--- src/rtl/hcsr04_emulator.sv ---
// rtl/hcsr04_emulator.sv - HC-SR04 ultrasonic sensor emulator (trig in, echo out)
//
// Purpose: responds to a trigger pulse on trig_i like an HC-SR04 sensor. After an
// emulated acoustic burst delay it drives an echo pulse whose width in microseconds
// equals the distance value commanded on echo_us_i.
//
// Ports:
//   clk_i         system clock
//   reset_i       asynchronous, active-high reset
//   trig_i        trigger pin, asynchronous to clk_i
//   echo_us_i     commanded echo width in us, sampled when a trigger is accepted
//   echo_o        echo pin (registered)
//   busy_o        high while the burst delay or the echo pulse is in progress
//   short_trig_o  1-cycle pulse when a trigger is rejected as too short
//   echo_count_o  number of completed echo pulses, wraps 255 -> 0
module hcsr04_emulator #(
  parameter int CLK_PER_US  = 40,
  parameter int MIN_TRIG_US = 10,
  parameter int BURST_US    = 200,
  parameter int TIMEOUT_US  = 38000
) (
  input  logic        clk_i,
  input  logic        reset_i,
  input  logic        trig_i,
  input  logic [15:0] echo_us_i,
  output logic        echo_o,
  output logic        busy_o,
  output logic        short_trig_o,
  output logic [7:0]  echo_count_o
);

  localparam logic [15:0] TRIG_CLKS  = 16'(MIN_TRIG_US * CLK_PER_US);
  localparam logic [15:0] PRESC_MAX  = 16'(CLK_PER_US - 1);
  localparam logic [15:0] BURST_LAST = 16'(BURST_US - 1);
  localparam logic [15:0] TIMEOUT_W  = 16'(TIMEOUT_US);

  typedef enum logic [1:0] {
    IDLE  = 2'd0,
    BURST = 2'd1,
    ECHO  = 2'd2
  } state_t;

  state_t      state_q;
  logic        trig_meta_q;
  logic        trig_s_q;
  logic        trig_prev_q;
  logic        armed_q;
  logic [15:0] hcnt_q;
  logic [15:0] presc_q;
  logic [15:0] us_q;
  logic [15:0] width_q;
  logic        echo_q;
  logic        busy_q;
  logic        short_trig_q;
  logic [7:0]  echo_count_q;

  logic        trig_rise;
  logic        trig_fall;
  logic        presc_wrap;
  logic [15:0] width_sel;

  always_comb begin
    trig_rise  = trig_s_q & ~trig_prev_q;
    trig_fall  = ~trig_s_q & trig_prev_q;
    presc_wrap = (presc_q == PRESC_MAX);
    // Zero or out-of-range distances report the "no obstacle" width.
    if ((echo_us_i == 16'd0) || (echo_us_i > TIMEOUT_W)) begin
      width_sel = TIMEOUT_W;
    end else begin
      width_sel = echo_us_i;
    end
  end

  always_ff @(posedge clk_i or posedge reset_i) begin
    if (reset_i) begin
      state_q      <= IDLE;
      trig_meta_q  <= 1'b0;
      trig_s_q     <= 1'b0;
      trig_prev_q  <= 1'b0;
      armed_q      <= 1'b0;
      hcnt_q       <= 16'd0;
      presc_q      <= 16'd0;
      us_q         <= 16'd0;
      width_q      <= 16'd0;
      echo_q       <= 1'b0;
      busy_q       <= 1'b0;
      short_trig_q <= 1'b0;
      echo_count_q <= 8'd0;
    end else begin
      trig_meta_q  <= trig_i;
      trig_s_q     <= trig_meta_q;
      trig_prev_q  <= trig_s_q;
      short_trig_q <= 1'b0;

      case (state_q)
        IDLE: begin
          if (trig_rise) begin
            hcnt_q  <= 16'd0;
            armed_q <= 1'b1;
          end else if (armed_q && trig_s_q) begin
            if (hcnt_q != TRIG_CLKS) begin
              hcnt_q <= hcnt_q + 16'd1;
            end
          end else if (armed_q && trig_fall) begin
            // A trig already high when IDLE is re-entered never produces a rise,
            // so it stays unarmed until it falls and rises again.
            armed_q <= 1'b0;
            if (hcnt_q >= TRIG_CLKS) begin
              width_q <= width_sel;
              presc_q <= 16'd0;
              us_q    <= 16'd0;
              busy_q  <= 1'b1;
              state_q <= BURST;
            end else begin
              short_trig_q <= 1'b1;
            end
          end
        end

        BURST: begin
          presc_q <= presc_wrap ? 16'd0 : presc_q + 16'd1;
          if (presc_wrap) begin
            if (us_q == BURST_LAST) begin
              // us counter restarts so ECHO can compare directly against width_q.
              us_q    <= 16'd0;
              echo_q  <= 1'b1;
              state_q <= ECHO;
            end else begin
              us_q <= us_q + 16'd1;
            end
          end
        end

        ECHO: begin
          presc_q <= presc_wrap ? 16'd0 : presc_q + 16'd1;
          if (presc_wrap) begin
            if (us_q == width_q - 16'd1) begin
              echo_q       <= 1'b0;
              busy_q       <= 1'b0;
              echo_count_q <= echo_count_q + 8'd1;
              state_q      <= IDLE;
            end else begin
              us_q <= us_q + 16'd1;
            end
          end
        end

        default: begin
          state_q <= IDLE;
          echo_q  <= 1'b0;
          busy_q  <= 1'b0;
        end
      endcase
    end
  end

  assign echo_o       = echo_q;
  assign busy_o       = busy_q;
  assign short_trig_o = short_trig_q;
  assign echo_count_o = echo_count_q;

endmodule
--- config.mk ---
export PLATFORM = ihp-sg13g2
export DESIGN_NAME = hcsr04_emulator
export DESIGN_NICKNAME = d
export VERILOG_FILES = /design/src/rtl/hcsr04_emulator.sv
export SDC_FILE = /design/constraint.sdc
export NUM_CORES = 1
export LEC_CHECK = 0
export BUFFER_PORTS_ARGS = -buffer_cell sg13g2_buf_2
export CORE_UTILIZATION = 42
export DETAILED_ROUTE_END_ITERATION = 8
export GPL_TIMING_DRIVEN = 0
export PLACE_DENSITY = 0.65
export SYNTH_ARGS = -nofsm -noshare
export SYNTH_HDL_FRONTEND = slang
export SYNTH_SLANG_ARGS = --single-unit
--- constraint.sdc ---
create_clock -name clk_i -period 3.21 [get_ports clk_i]
set_input_delay 0.1605 -clock clk_i [delete_from_list [all_inputs] [get_ports clk_i]]
set_output_delay 0.1605 -clock clk_i [all_outputs]
set_load 0.05 [all_outputs]
Word level (Yosys, flattened, before mapping)
Index checks and enable logic that the tools add are counted.
{ "op_classes": {"n_addsub": 5, "n_lt_le_gt_ge": 2, "eq_ne": 16, "mux": 42, "bitwise_logic": 8, "reduce_logical": 20} }
{ "ops": {"columns": ["op", "count"], "rows": [
  ["$mux W16", 13],
  ["$add A16 B1 Y16 const B", 3],
  ["$pmux W16 S3", 1],
  ["$pmux W16 S2", 1],
  ["$ne A2 B2 Y1 const B", 10],
  ["$eq A16 B16 Y1", 1],
  ["$eq A16 B6 Y1 const B", 1],
  ["$eq A16 B8 Y1 const B", 1],
  ["$ge A16 B9 Y1 const B", 1],
  ["$gt A16 B16 Y1 const B", 1],
  ["$logic_not A16 Y1", 1],
  ["$mux W1", 16],
  ["$mux W2", 8],
  ["$ne A16 B9 Y1 const B", 1],
  ["$reduce_and A8 Y1", 2],
  ["$sub A16 B1 Y16 const B", 1],
  ["$reduce_and A5 Y1", 3],
  ["$reduce_and A3 Y1", 3],
  ["$add A8 B1 Y8 const B", 1],
  ["$reduce_bool A2 Y1", 4],
  ["$reduce_and A7 Y1", 1],
  ["$not A1 Y1", 6],
  ["$pmux W1 S3", 2],
  ["$pmux W2 S3", 1],
  ["8 further kinds", 10]
]} }
{ "word_totals": {"ff_bits": 81, "in_bits": 19, "out_inout_bits": 11, "elab_cells": 106} }

Depth between registers and ports, before layout
Gate-level depths: netlist of the first run.
{ "logic_depth": {"ltp_word": 7, "ltp_mapped": 11} }

Worst setup path before layout of the first run
No wires, ideal clock.
{ "synth_timing": {"path_type": "register to register", "start": "register width_q[0]", "end": "register echo_count_q[7], in the netlist echo_count_o[7]", "setup_time_ns": 0.129, "arrival_time_ns": 1.667, "slack_ns": 1.414, "path_stages_with_launch": 11, "n_path_buf": 2, "path_cell_list": "dfrbpq_1 -> or4_1 -> buf_4 -> nor4_2 -> mux2_2 -> a22oi_1 -> nand3_1 -> buf_4 -> nor4_2 -> nand4_1 -> xnor2_1"} }
{ "synth_between": {"elab_chain_len": 3} }
{ "synth_rtl": {"columns": ["element", "line_no", "rtl"], "rows": [
  ["from (decl)", "51", "logic [15:0] width_q;"],
  ["from (signal assigned)", "109", "width_q <= width_sel;"],
  ["$sub A16 B1 Y16", "137", "if (us_q == width_q - 16'd1) begin"],
  ["$eq A16 B16 Y1", "137", null],
  ["$reduce_and A3 Y1 (no line)", null, null],
  ["to (signal assigned)", "140", "echo_count_q <= echo_count_q + 8'd1;"],
  ["to (decl)", "55", "logic [7:0] echo_count_q;"]
]} }
No other way between the ends.
A chain may end at the register's enable or synchronous reset.

Final worst setup path of the first run
{ "layout_timing": {"start": "register width_q[0]", "end": "register us_q[9]"} }
{ "layout_between": {"elab_chain_len": 4} }
{ "layout_rtl": {"columns": ["element", "line_no", "rtl"], "rows": [
  ["$sub A16 B1 Y16", "137", null],
  ["$eq A16 B16 Y1", "137", null],
  ["$ne A2 B2 Y1 (no line)", null, null],
  ["$reduce_and A8 Y1 (no line)", null, null],
  ["to (signal assigned)", "129", "us_q <= us_q + 16'd1;"],
  ["to (signal assigned)", "143", "us_q <= us_q + 16'd1;"],
  ["to (decl)", "50", "logic [15:0] us_q;"]
]} }
No other way between the ends.

==> impl_results.html, run 1 <==
<table>
<tr><th>Metric</th><th>Value</th></tr>
<tr><th colspan="2">Critical path</th></tr>
<tr><td>Critical Path AT</td><td>about 2.4 ns</td></tr>
<tr><td>Slowest-stage cell, CP</td><td>sg13g2_nor4_2</td></tr>
<tr><td>Delay of the slowest cell on the worst path</td><td>~0.27 ns</td></tr>
<tr><td>Cell family with the largest share of critical-path delay</td><td>simple AND/OR/NAND/NOR gates</td></tr>
<tr><td>Count of buffering cells on the critical path with inverters included</td><td>4</td></tr>
<tr><td>Endpoint kind of the worst setup timing path</td><td>flop</td></tr>
<tr><td>Cells along the critical path</td><td>or4_1 -&gt; buf_4 -&gt; nor4_2 -&gt; mux2_2 -&gt; a22oi_1 -&gt; nand3_1 -&gt; buf_4 -&gt; o21ai_1 -&gt; buf_2 -&gt; buf_1 -&gt; or3_1 -&gt; o21ai_1</td></tr>
<tr><td>Required time of the worst setup path</td><td>3.38 ns</td></tr>
<tr><td>Worst Setup Start Kind</td><td>flop</td></tr>
<tr><td>CP Max Fanout</td><td>8</td></tr>
<tr><td>Critical setup path kind</td><td>reg -&gt; reg</td></tr>
<tr><th colspan="2">Status</th></tr>
<tr><td>Run status</td><td>complete, but fails checks</td></tr>
<tr><td>Failing checks</td><td>max-fanout violations</td></tr>
<tr><th colspan="2">GRT</th></tr>
<tr><td>Vias in the first global route</td><td>just over 4000</td></tr>
<tr><td>Wire length of the first global-routing pass</td><td>approximately 26 mm</td></tr>
<tr><td>Total congestion overflow</td><td>0</td></tr>
<tr><td>Largest net degree at the start of global routing</td><td>17</td></tr>
<tr><td>Global-route usage over all layers</td><td>0.07117</td></tr>
<tr><td>Initial antenna violation count</td><td>0</td></tr>
<tr><th colspan="2">Yosys</th></tr>
<tr><td>Synthesized Nets</td><td>567</td></tr>
<tr><td>Library cell occupying the most area in the post-synthesis netlist</td><td>sg13g2_dfrbpq_1</td></tr>
<tr><td>Cell types with the largest area share after synthesis</td><td>sg13g2_dfrbpq_1, sg13g2_o21ai_1, sg13g2_xnor2_1, sg13g2_a22oi_1, sg13g2_nor2_1</td></tr>
<tr><td>Share of the yosys chip area belonging to registers</td><td>0.4685</td></tr>
<tr><td>Area fraction of the dominant cell type after synthesis</td><td>0.4685</td></tr>
<tr><td>Mean Syn Cell Area</td><td>between 15 and 20 µm²</td></tr>
<tr><td>Number of synthesized register bits</td><td>around 80</td></tr>
<tr><td>Top_reg_cell synth</td><td>sg13g2_dfrbpq_1</td></tr>
<tr><td>Yosys warnings</td><td>1</td></tr>
<tr><td>Post-synthesis cell type count</td><td>32</td></tr>
<tr><td>Post-Syn Area</td><td>around 8500 µm²</td></tr>
<tr><td>Cell count after synthesis</td><td>~550</td></tr>
<tr><th colspan="2">Cells and area</th></tr>
<tr><td>Synth-to-Final Area Change</td><td>15.51%</td></tr>
<tr><td>Antenna Cells</td><td>0</td></tr>
<tr><td>Final net count</td><td>roughly 640</td></tr>
<tr><td>Area of the multi-input gates</td><td>3966 µm²</td></tr>
<tr><td>Share of the core filled with cells</td><td>0.4941</td></tr>
<tr><td>Most common cell after layout, fill and taps aside</td><td>sg13g2_dfrbpq_1</td></tr>
<tr><td>Fill count</td><td>between 1000 and 1500</td></tr>
<tr><td>Most used cells in the layout excluding fill and tap cells</td><td>sg13g2_dfrbpq_1, sg13g2_inv_1, sg13g2_buf_1, sg13g2_o21ai_1, sg13g2_nor2_1</td></tr>
<tr><td>Share of layout cells above drive strength 1</td><td>0.09561</td></tr>
<tr><td>Storage cell area</td><td>3968 µm²</td></tr>
<tr><th colspan="2">Clock tree</th></tr>
<tr><td>Clock latency at the later pin of the worst-skew pair</td><td>0.30 ns</td></tr>
<tr><td>Root Buffer</td><td>sg13g2_buf_8</td></tr>
<tr><td>Clock tree from TritonCTS</td><td>built</td></tr>
<tr><td>Number of buffers on the longest clock path</td><td>2</td></tr>
<tr><td>Post-cts hold buffer count</td><td>1</td></tr>
<tr><td>Clock-pin slew reported for the worst setup and hold paths after clock tree synthesis</td><td>0.03 ns</td></tr>
<tr><td>Post-CTS Setup Bufs</td><td>0</td></tr>
<tr><td>Number of buffers created by CTS</td><td>17</td></tr>
<tr><td>Total number of H-tree levels</td><td>4</td></tr>
<tr><td>Post-CTS resize count</td><td>0</td></tr>
<tr><td>Num Clock Sinks</td><td>81</td></tr>
<tr><th colspan="2">Die</th></tr>
<tr><td>Initial core utilization</td><td>0.4278</td></tr>
<tr><td>Die area</td><td>roughly 31000 µm²</td></tr>
<tr><td>Core box area</td><td>between 15000 and 20000 µm²</td></tr>
<tr><td>Total I/O pin count</td><td>30</td></tr>
<tr><td>Row count</td><td>37</td></tr>
<tr><td>Overall die height</td><td>between 150 and 200 µm</td></tr>
<tr><td>Num tapcells</td><td>0</td></tr>
<tr><td>Width of the chip</td><td>around 180 µm</td></tr>
<tr><th colspan="2">Detailed routing</th></tr>
<tr><td>WL Metal4</td><td>425 µm</td></tr>
<tr><td>Vias per inst</td><td>6.354</td></tr>
<tr><td>Remaining routing DRC violations</td><td>0</td></tr>
<tr><td>Count of vias placed by the detailed router</td><td>a little over 4000</td></tr>
<tr><td>Drt total wl</td><td>15.62 mm</td></tr>
<tr><td>Wire per inst</td><td>between 20 and 25 µm</td></tr>
<tr><td>Metal3 routed WL</td><td>about 6.7 mm</td></tr>
<tr><td>Length of routed wiring on Metal2</td><td>between 8 and 9 mm</td></tr>
<tr><td>Initial drt markers</td><td>196</td></tr>
<tr><td>Drt pass-1 iters</td><td>4</td></tr>
<tr><td>Final ANT Viol Nets</td><td>0</td></tr>
<tr><th colspan="2">Pwr</th></tr>
<tr><td>Combinational Power Share</td><td>0.032</td></tr>
<tr><td>Internal</td><td>~2200 µW</td></tr>
<tr><td>Lkg Pwr</td><td>around 0.68 µW</td></tr>
<tr><td>Clk network pwr share</td><td>0.427</td></tr>
<tr><td>Power per Cell Area</td><td>approximately 260 nW/µm²</td></tr>
<tr><td>Net switching power figure</td><td>between 400 and 500 µW</td></tr>
<tr><td>Sw frac</td><td>0.1587</td></tr>
<tr><td>Maximum vdd ir drop</td><td>just over 6 mV</td></tr>
<tr><td>Seq pwr share</td><td>0.541</td></tr>
<tr><th colspan="2">Run</th></tr>
<tr><td>Maximum Capacitance Violations</td><td>0</td></tr>
<tr><th colspan="2">STA</th></tr>
<tr><td>Endpoints failing setup</td><td>0</td></tr>
<tr><td>Period utilization</td><td>0.6909</td></tr>
<tr><td>Worst Hold Slack</td><td>0.04938 ns</td></tr>
<tr><td>Worst-margin pin slew</td><td>0.4703 ns</td></tr>
<tr><td>Worst Clk Skew</td><td>slightly below 0.004 ns</td></tr>
<tr><td>Shortest period the worst path allows</td><td>2.218 ns</td></tr>
<tr><td>Post-layout worst setup margin</td><td>approximately 0.99 ns</td></tr>
<tr><td>Fmax achieved</td><td>~0.45 GHz</td></tr>
<tr><td>Worst slew margin relative to its limit</td><td>0.8125</td></tr>
<tr><td>Pins over their fanout limit</td><td>1</td></tr>
<tr><td>Fin. Hold Viols</td><td>0</td></tr>
<tr><td>Sum of negative setup slack</td><td>0 ns</td></tr>
<tr><td>Final max-slew violation count</td><td>0</td></tr>
<tr><td>Unrepaired setup endpoints after global routing</td><td>false</td></tr>
<tr><th colspan="2">Placed design</th></tr>
<tr><td>Placer congestion estimate</td><td>about 0.5</td></tr>
<tr><td>Pre-CTS setup slack</td><td>~1.0 ns</td></tr>
<tr><td>Number of buffers added on ports</td><td>29</td></tr>
<tr><td>Dpl hpwl</td><td>~12 mm</td></tr>
<tr><th colspan="2">Hold path</th></tr>
<tr><td>Worst hold path type</td><td>in -&gt; reg</td></tr>
</table>
-- final timing paths --
kind,end,cells past startpoint,slack (ns),from
setup / recovery,us_q[9],12,0.99,width_q[0]
hold / removal,width_q[5],3,0.05,echo_us_i[5]
setup reg to reg,us_q[9],12,0.99,width_q[0]
hold reg to reg,trig_s_q,0,0.19,trig_meta_q
max in group asynchronous,presc_q[8],5,2.37,reset_i
min in group asynchronous,hcnt_q[15],3,0.26,reset_i
-- layer usage --
layer,GRT usage,share of wire,vias up
Metal1,-,-,2134
Metal2,0.1830,0.54,1833
Metal5,0,0.00077,-
Metal3,0.1086,0.43,85
Metal4,0.001300,0.027,2
-- power by group through the flow --
stage	clock network (µW)	registers [µW]	logic, µW
after floorplan	0	1410	54.7
after global placement	0	1420	74.9
after detailed placement	0	1410	82.3
after CTS	1120	1400	83.6
after global routing	1160	1400	94.2
final	1110	1400	83.5
-- synthesized netlist by cell type, types with 2 or more instances --
library cell     instances
sg13g2_o21ai_1          51
sg13g2_or4_1             3
sg13g2_and4_1            5
sg13g2_dfrbpq_1         81
sg13g2_nand2b_1          8
sg13g2_a21oi_1          23
sg13g2_nor3_1           15
sg13g2_nor2_1           42
sg13g2_mux2_1           11
sg13g2_a21o_1            5
sg13g2_nor2b_1          10
sg13g2_or2_1             4
sg13g2_a22oi_1          33
sg13g2_nor4_1           14
sg13g2_nand4_1          12
sg13g2_nor4_2            3
sg13g2_buf_1            26
sg13g2_or3_1            13
sg13g2_and2_1           14
sg13g2_and3_1            6
sg13g2_nand3b_1          5
sg13g2_buf_2             7
sg13g2_xnor2_1          26
sg13g2_nand3_1          26
sg13g2_xor2_1           11
sg13g2_nand2_1          41
sg13g2_buf_4             2
sg13g2_inv_1            47
-- stage by stage --
step                cells  area [µm²]  total power [µW]
global placement      577        8735              1494
global route          638        9785              2663
CTS                   638        9785              2609
finish                638        9785              2592
detailed placement    605        8938              1497
floorplan             548        8471              1468
-- layout make-up --
type                            count  area share
Buffer                             35     0.02874
Clock buffer                       17     0.07658
Clock inverter                     15    0.008344
Inverter                           47     0.02614
Multi-Input combinational cell    385      0.4053
Sequential cell                    81      0.4055
Timing Repair Buffer               58     0.04932
-- logic make-up after synthesis --
group,share of synthesized area
DFF,0.4685
buffers and inverters,0.06341
xor gates and xnor gates,0.06341
and+or+nand+nor,0.2463
muxes,0.02592
AOI/OAI and AO/OA,0.1324
-- flip-flops by register name, indices dropped and copies added, names as in the netlist --
register / count
presc_q: 16
hcnt_q: 16
busy_o: 1
armed_q: 1
short_trig_o: 1
state_q: 2
trig_s_q: 1
us_q: 16
width_q: 16
trig_meta_q: 1
echo_count_o: 8
trig_prev_q: 1
echo_o: 1
-- tightest hold or removal path, delay by kind of cell --
family                 cells  cell delay [ns]
AOI/OAI and AO/OA          1             0.04
buffers and inverters      2             0.10
Note: power is estimated with default switching activity, not from simulation.
==> inputs of run 2 (changes only) <==
--- a/config.mk
+++ b/config.mk
@@ -9,7 +9,7 @@
 export CORE_UTILIZATION = 42
 export DETAILED_ROUTE_END_ITERATION = 8
 export GPL_TIMING_DRIVEN = 0
-export PLACE_DENSITY = 0.65
+export PLACE_DENSITY = 0.67
 export SYNTH_ARGS = -nofsm -noshare
 export SYNTH_HDL_FRONTEND = slang
 export SYNTH_SLANG_ARGS = --single-unit
==> constraint.sdc (replaced) <==
create_clock -name clk_i -period 2.04 [get_ports clk_i]
set_input_delay 0.102 -clock clk_i [delete_from_list [all_inputs] [get_ports clk_i]]
set_output_delay 0.102 -clock clk_i [all_outputs]
set_load 0.05 [all_outputs]
==> impl_results.html, run 2 (synthesis gave the netlist of run 1 again) <==
<table>
<tr><th>Metric</th><th>Value</th></tr>
<tr><th colspan="2">Status</th></tr>
<tr><td>Run status</td><td>complete, but fails checks (unchanged)</td></tr>
<tr><td>Failing checks</td><td>max-fanout violations (unchanged)</td></tr>
<tr><th colspan="2">STA</th></tr>
<tr><td>Pins over their fanout limit</td><td>1 (unchanged)</td></tr>
<tr><td>Worst Clk Skew</td><td>0.01067 ns (was 0.003859 ns)</td></tr>
<tr><td>Final max-slew violation count</td><td>0 (unchanged)</td></tr>
<tr><td>Fin. Hold Viols</td><td>0 (unchanged)</td></tr>
<tr><td>Worst Hold Slack</td><td>0.1916 ns (was 0.04938 ns)</td></tr>
<tr><td>Worst-margin pin slew</td><td>0.2988 ns (was 0.4703 ns)</td></tr>
<tr><td>Endpoints failing setup</td><td>0 (unchanged)</td></tr>
<tr><td>Unrepaired setup endpoints after global routing</td><td>true (was false)</td></tr>
<tr><td>Worst slew margin relative to its limit</td><td>0.8808 (was 0.8125)</td></tr>
<tr><td>Shortest period the worst path allows</td><td>1.946 ns (was 2.218 ns)</td></tr>
<tr><td>Period utilization</td><td>0.9540 (was 0.6909)</td></tr>
<tr><td>Fmax achieved</td><td>0.5139 GHz (was 0.4509 GHz)</td></tr>
<tr><th colspan="2">Critical path</th></tr>
<tr><td>Endpoint kind of the worst setup timing path</td><td>flop (unchanged)</td></tr>
<tr><td>Delay of the slowest cell on the worst path</td><td>0.21 ns (was 0.27 ns)</td></tr>
<tr><td>Slowest-stage cell, CP</td><td>sg13g2_dfrbpq_2 (was sg13g2_nor4_2)</td></tr>
<tr><td>Required time of the worst setup path</td><td>2.20 ns (was 3.38 ns)</td></tr>
<tr><td>Reg-to-reg slack, setup</td><td>0.09 ns (was 0.99 ns)</td></tr>
<tr><td>Critical setup path kind</td><td>reg -&gt; reg (unchanged)</td></tr>
<tr><td>Worst Setup Start Kind</td><td>flop (unchanged)</td></tr>
<tr><td>Cell depth of the worst flop-to-flop path</td><td>13 (was 12)</td></tr>
<tr><td>Critical Path AT</td><td>2.10 ns (was 2.39 ns)</td></tr>
<tr><td>End of the worst register-to-register path</td><td>us_q[9] (unchanged)</td></tr>
<tr><td>Most frequent cell on the critical path</td><td>sg13g2_buf_2</td></tr>
<tr><td>CP Max Fanout</td><td>8 (unchanged)</td></tr>
<tr><td>Origin of the critical flop-to-flop path</td><td>width_q[0] (unchanged)</td></tr>
<tr><td>Cells along the critical path</td><td>or4_1 -&gt; buf_4 -&gt; nor4_2 -&gt; buf_2 -&gt; mux2_2 -&gt; a22oi_1 -&gt; and3_1 -&gt; a21o_1 -&gt; buf_2 -&gt; buf_2 -&gt; buf_4 -&gt; a22oi_1 -&gt; o21ai_1 (was or4_1 -&gt; buf_4 -&gt; nor4_2 -&gt; mux2_2 -&gt; a22oi_1 -&gt; nand3_1 -&gt; buf_4 -&gt; o21ai_1 -&gt; buf_2 -&gt; buf_1 -&gt; or3_1 -&gt; o21ai_1)</td></tr>
<tr><th colspan="2">Placed design</th></tr>
<tr><td>Instance area after placement</td><td>8938 µm² (unchanged)</td></tr>
<tr><td>Total placed cells including tap cells</td><td>605 (unchanged)</td></tr>
<tr><td>Dpl hpwl</td><td>11.80 mm (was 11.87 mm)</td></tr>
<tr><td>Number of buffers added on ports</td><td>29 (unchanged)</td></tr>
<tr><td>Placer congestion estimate</td><td>0.5116 (was 0.5066)</td></tr>
<tr><th colspan="2">Pwr</th></tr>
<tr><td>Maximum vdd ir drop</td><td>10.23 mV (was 6.092 mV)</td></tr>
<tr><td>Clk network pwr share</td><td>0.422 (was 0.427)</td></tr>
<tr><td>Sw frac</td><td>0.1556 (was 0.1587)</td></tr>
<tr><td>Power per Cell Area</td><td>401.3 nW/µm² (was 264.9 nW/µm²)</td></tr>
<tr><td>Net switching power figure</td><td>635.7 µW (was 411.4 µW)</td></tr>
<tr><td>Combinational Power Share</td><td>0.037 (was 0.032)</td></tr>
<tr><td>Lkg Pwr</td><td>0.6653 µW (was 0.6826 µW)</td></tr>
<tr><td>Internal</td><td>3448 µW (was 2180 µW)</td></tr>
<tr><td>Final Power</td><td>4085 µW (was 2592 µW)</td></tr>
<tr><td>Seq pwr share</td><td>0.541 (about the same)</td></tr>
<tr><th colspan="2">Die</th></tr>
<tr><td>Total I/O pin count</td><td>30 (unchanged)</td></tr>
<tr><td>Initial core utilization</td><td>0.4278 (unchanged)</td></tr>
<tr><td>Row count</td><td>37 (unchanged)</td></tr>
<tr><td>Core box area</td><td>19800 µm² (unchanged)</td></tr>
<tr><td>Width of the chip</td><td>177.0 µm (unchanged)</td></tr>
<tr><td>Die area</td><td>31340 µm² (unchanged)</td></tr>
<tr><td>Overall die height</td><td>177.0 µm (unchanged)</td></tr>
<tr><td>Num tapcells</td><td>0 (unchanged)</td></tr>
<tr><th colspan="2">Cells and area</th></tr>
<tr><td>Final net count</td><td>671 (was 644)</td></tr>
<tr><td>Synth-to-Final Area Change</td><td>20.15% (was 15.51%)</td></tr>
<tr><td>Most used cells in the layout excluding fill and tap cells</td><td>sg13g2_dfrbpq_1, sg13g2_inv_1, sg13g2_buf_1, sg13g2_o21ai_1 (was sg13g2_dfrbpq_1, sg13g2_inv_1, sg13g2_buf_1, sg13g2_o21ai_1, sg13g2_nor2_1)</td></tr>
<tr><td>Share of layout cells above drive strength 1</td><td>0.1098 (was 0.09561)</td></tr>
<tr><td>Final Instance Count excl. Fillers</td><td>665 (was 638)</td></tr>
<tr><td>Most common cell after layout, fill and taps aside</td><td>sg13g2_dfrbpq_1 (unchanged)</td></tr>
<tr><td>Antenna Cells</td><td>0 (unchanged)</td></tr>
<tr><td>Final instance area</td><td>10180 µm² (was 9785 µm²)</td></tr>
<tr><th colspan="2">Clock tree</th></tr>
<tr><td>Clock latency at the later pin of the worst-skew pair</td><td>0.30 ns (about the same)</td></tr>
<tr><td>Clock tree from TritonCTS</td><td>built (unchanged)</td></tr>
<tr><td>Number of buffers on the longest clock path</td><td>2 (unchanged)</td></tr>
<tr><td>Root Buffer</td><td>sg13g2_buf_8 (unchanged)</td></tr>
<tr><td>Number of buffers created by CTS</td><td>17 (unchanged)</td></tr>
<tr><td>Total number of H-tree levels</td><td>4 (unchanged)</td></tr>
<tr><td>Clock-pin slew reported for the worst setup and hold paths after clock tree synthesis</td><td>0.03 ns (about the same)</td></tr>
<tr><td>Num Clock Sinks</td><td>81 (unchanged)</td></tr>
<tr><th colspan="2">Hold path</th></tr>
<tr><td>Beginning of the worst hold path</td><td>trig_meta_q (was echo_us_i[5])</td></tr>
<tr><td>Endpoint with the worst hold slack</td><td>trig_s_q (was width_q[5])</td></tr>
<tr><td>Hold Path Cell Cnt</td><td>0 (was 3)</td></tr>
<tr><td>Worst hold path type</td><td>reg -&gt; reg (was in -&gt; reg)</td></tr>
<tr><th colspan="2">Detailed routing</th></tr>
<tr><td>Length of routed wiring on Metal2</td><td>7.984 mm (was 8.450 mm)</td></tr>
<tr><td>Vias per inst</td><td>6.311 (was 6.354)</td></tr>
<tr><td>Metal3 routed WL</td><td>7.075 mm (was 6.731 mm)</td></tr>
<tr><td>Wire per inst</td><td>23.86 µm (was 24.48 µm)</td></tr>
<tr><td>Initial drt markers</td><td>392 (was 196)</td></tr>
<tr><td>Final ANT Viol Nets</td><td>0 (unchanged)</td></tr>
<tr><td>Drt pass-1 iters</td><td>5 (was 4)</td></tr>
<tr><td>Count of vias placed by the detailed router</td><td>4197 (was 4054)</td></tr>
<tr><td>Drt total wl</td><td>15.87 mm (was 15.62 mm)</td></tr>
<tr><td>Remaining routing DRC violations</td><td>0 (unchanged)</td></tr>
<tr><td>WL Metal4</td><td>781 µm (was 425 µm)</td></tr>
<tr><th colspan="2">Run</th></tr>
<tr><td>Maximum Capacitance Violations</td><td>0 (unchanged)</td></tr>
<tr><th colspan="2">GRT</th></tr>
<tr><td>Initial antenna violation count</td><td>0 (unchanged)</td></tr>
<tr><td>Largest net degree at the start of global routing</td><td>17 (unchanged)</td></tr>
<tr><td>Global-route usage over all layers</td><td>0.07243 (was 0.07117)</td></tr>
<tr><td>Vias in the first global route</td><td>4261 (was 4151)</td></tr>
<tr><td>Total congestion overflow</td><td>0 (unchanged)</td></tr>
<tr><td>Wire length of the first global-routing pass</td><td>26.46 mm (was 26.01 mm)</td></tr>
</table>
## run 2: cell types whose count changed in the layout (fill, tap and decap cells not counted), sizes merged
cell         previous run  this run
buf                   109       120
dlygate4sd3             1        17
## run 2: worst max path at each step
stage / start / to / slack (ns) / depth (start not counted)
floorplan: width_q[0] / echo_count_o[7] / 0.24 / 10
global placement: reset_i / echo_count_o[7] / -0.24 / 2
detailed placement: width_q[0] / us_q[1] / -0.15 / 12
CTS: width_q[0] / echo_count_o[7] / 0.01 / 11
global route: width_q[0] / us_q[1] / -0.002 / 13
finish: width_q[0] / us_q[9] / 0.09 / 13
## run 2: timing repair
action	CTS	global route
setup endpoints to repair	13	15
pin swaps	2	6
gates resized for setup	1	10
setup buffers	2	9
hold endpoints to repair	17	0
hold buffers	17	0
gates cloned	0	0
## run 2: layout make-up
type	instances	area, µm²
buffer	35	281.2
clock buffer	17	749.3
clock inverter	15	81.65
fill	1103	9625
inverter	47	255.8
multi-input combinational	385	3992
sequential	81	3974
timing repair buffer	85	845.5
## run 2: routing by layer
| layer | global-route usage | up-vias | part of all wire |
|---|---|---|---|
| Metal1 | - | 2185 | - |
| Metal2 | 0.1800 | 1893 | 0.50 |
| Metal3 | 0.1136 | 117 | 0.45 |
| Metal4 | 0.003612 | 2 | 0.049 |
| Metal5 | 0 | - | 0.0015 |
## run 2: power by group through the flow
| stage | combinational, µW | clock [µW] | sequential [µW] |
|---|---|---|---|
| final | 151 | 1720 | 2210 |
| after global routing | 169 | 1820 | 2210 |
| after CTS | 150 | 1760 | 2210 |
| after detailed placement | 128 | 0 | 2230 |
| after global placement | 117 | 0 | 2230 |
| after floorplan | 86.1 | 0 | 2220 |
## run 2: through the flow
| step | utilization | setup WS [ns] | TNS [ns] |
|---|---|---|---|
| 2_1_floorplan | - | 0.2437 | 0 |
| 3_3_place_gp | 0.4410 | -0.2433 | -17.89 |
| 3_5_place_dp | 0.4513 | -0.1481 | -1.263 |
| 4_1_cts | 0.5082 | 0.01439 | 0 |
| 5_1_grt | 0.5140 | -0.002425 | -0.002425 |
| 6_report | 0.5140 | 0.09391 | 0 |
## run 2: worst max-delay path, delay by kind of cell, from the launching register on
kind / cells / cell delay, ns
flip-flops: 1 / 0.21
buffers and inverters: 5 / 0.57
AO/OA/AOI/OAI: 4 / 0.39
multiplexers: 1 / 0.19
AND/OR/NAND/NOR: 3 / 0.45
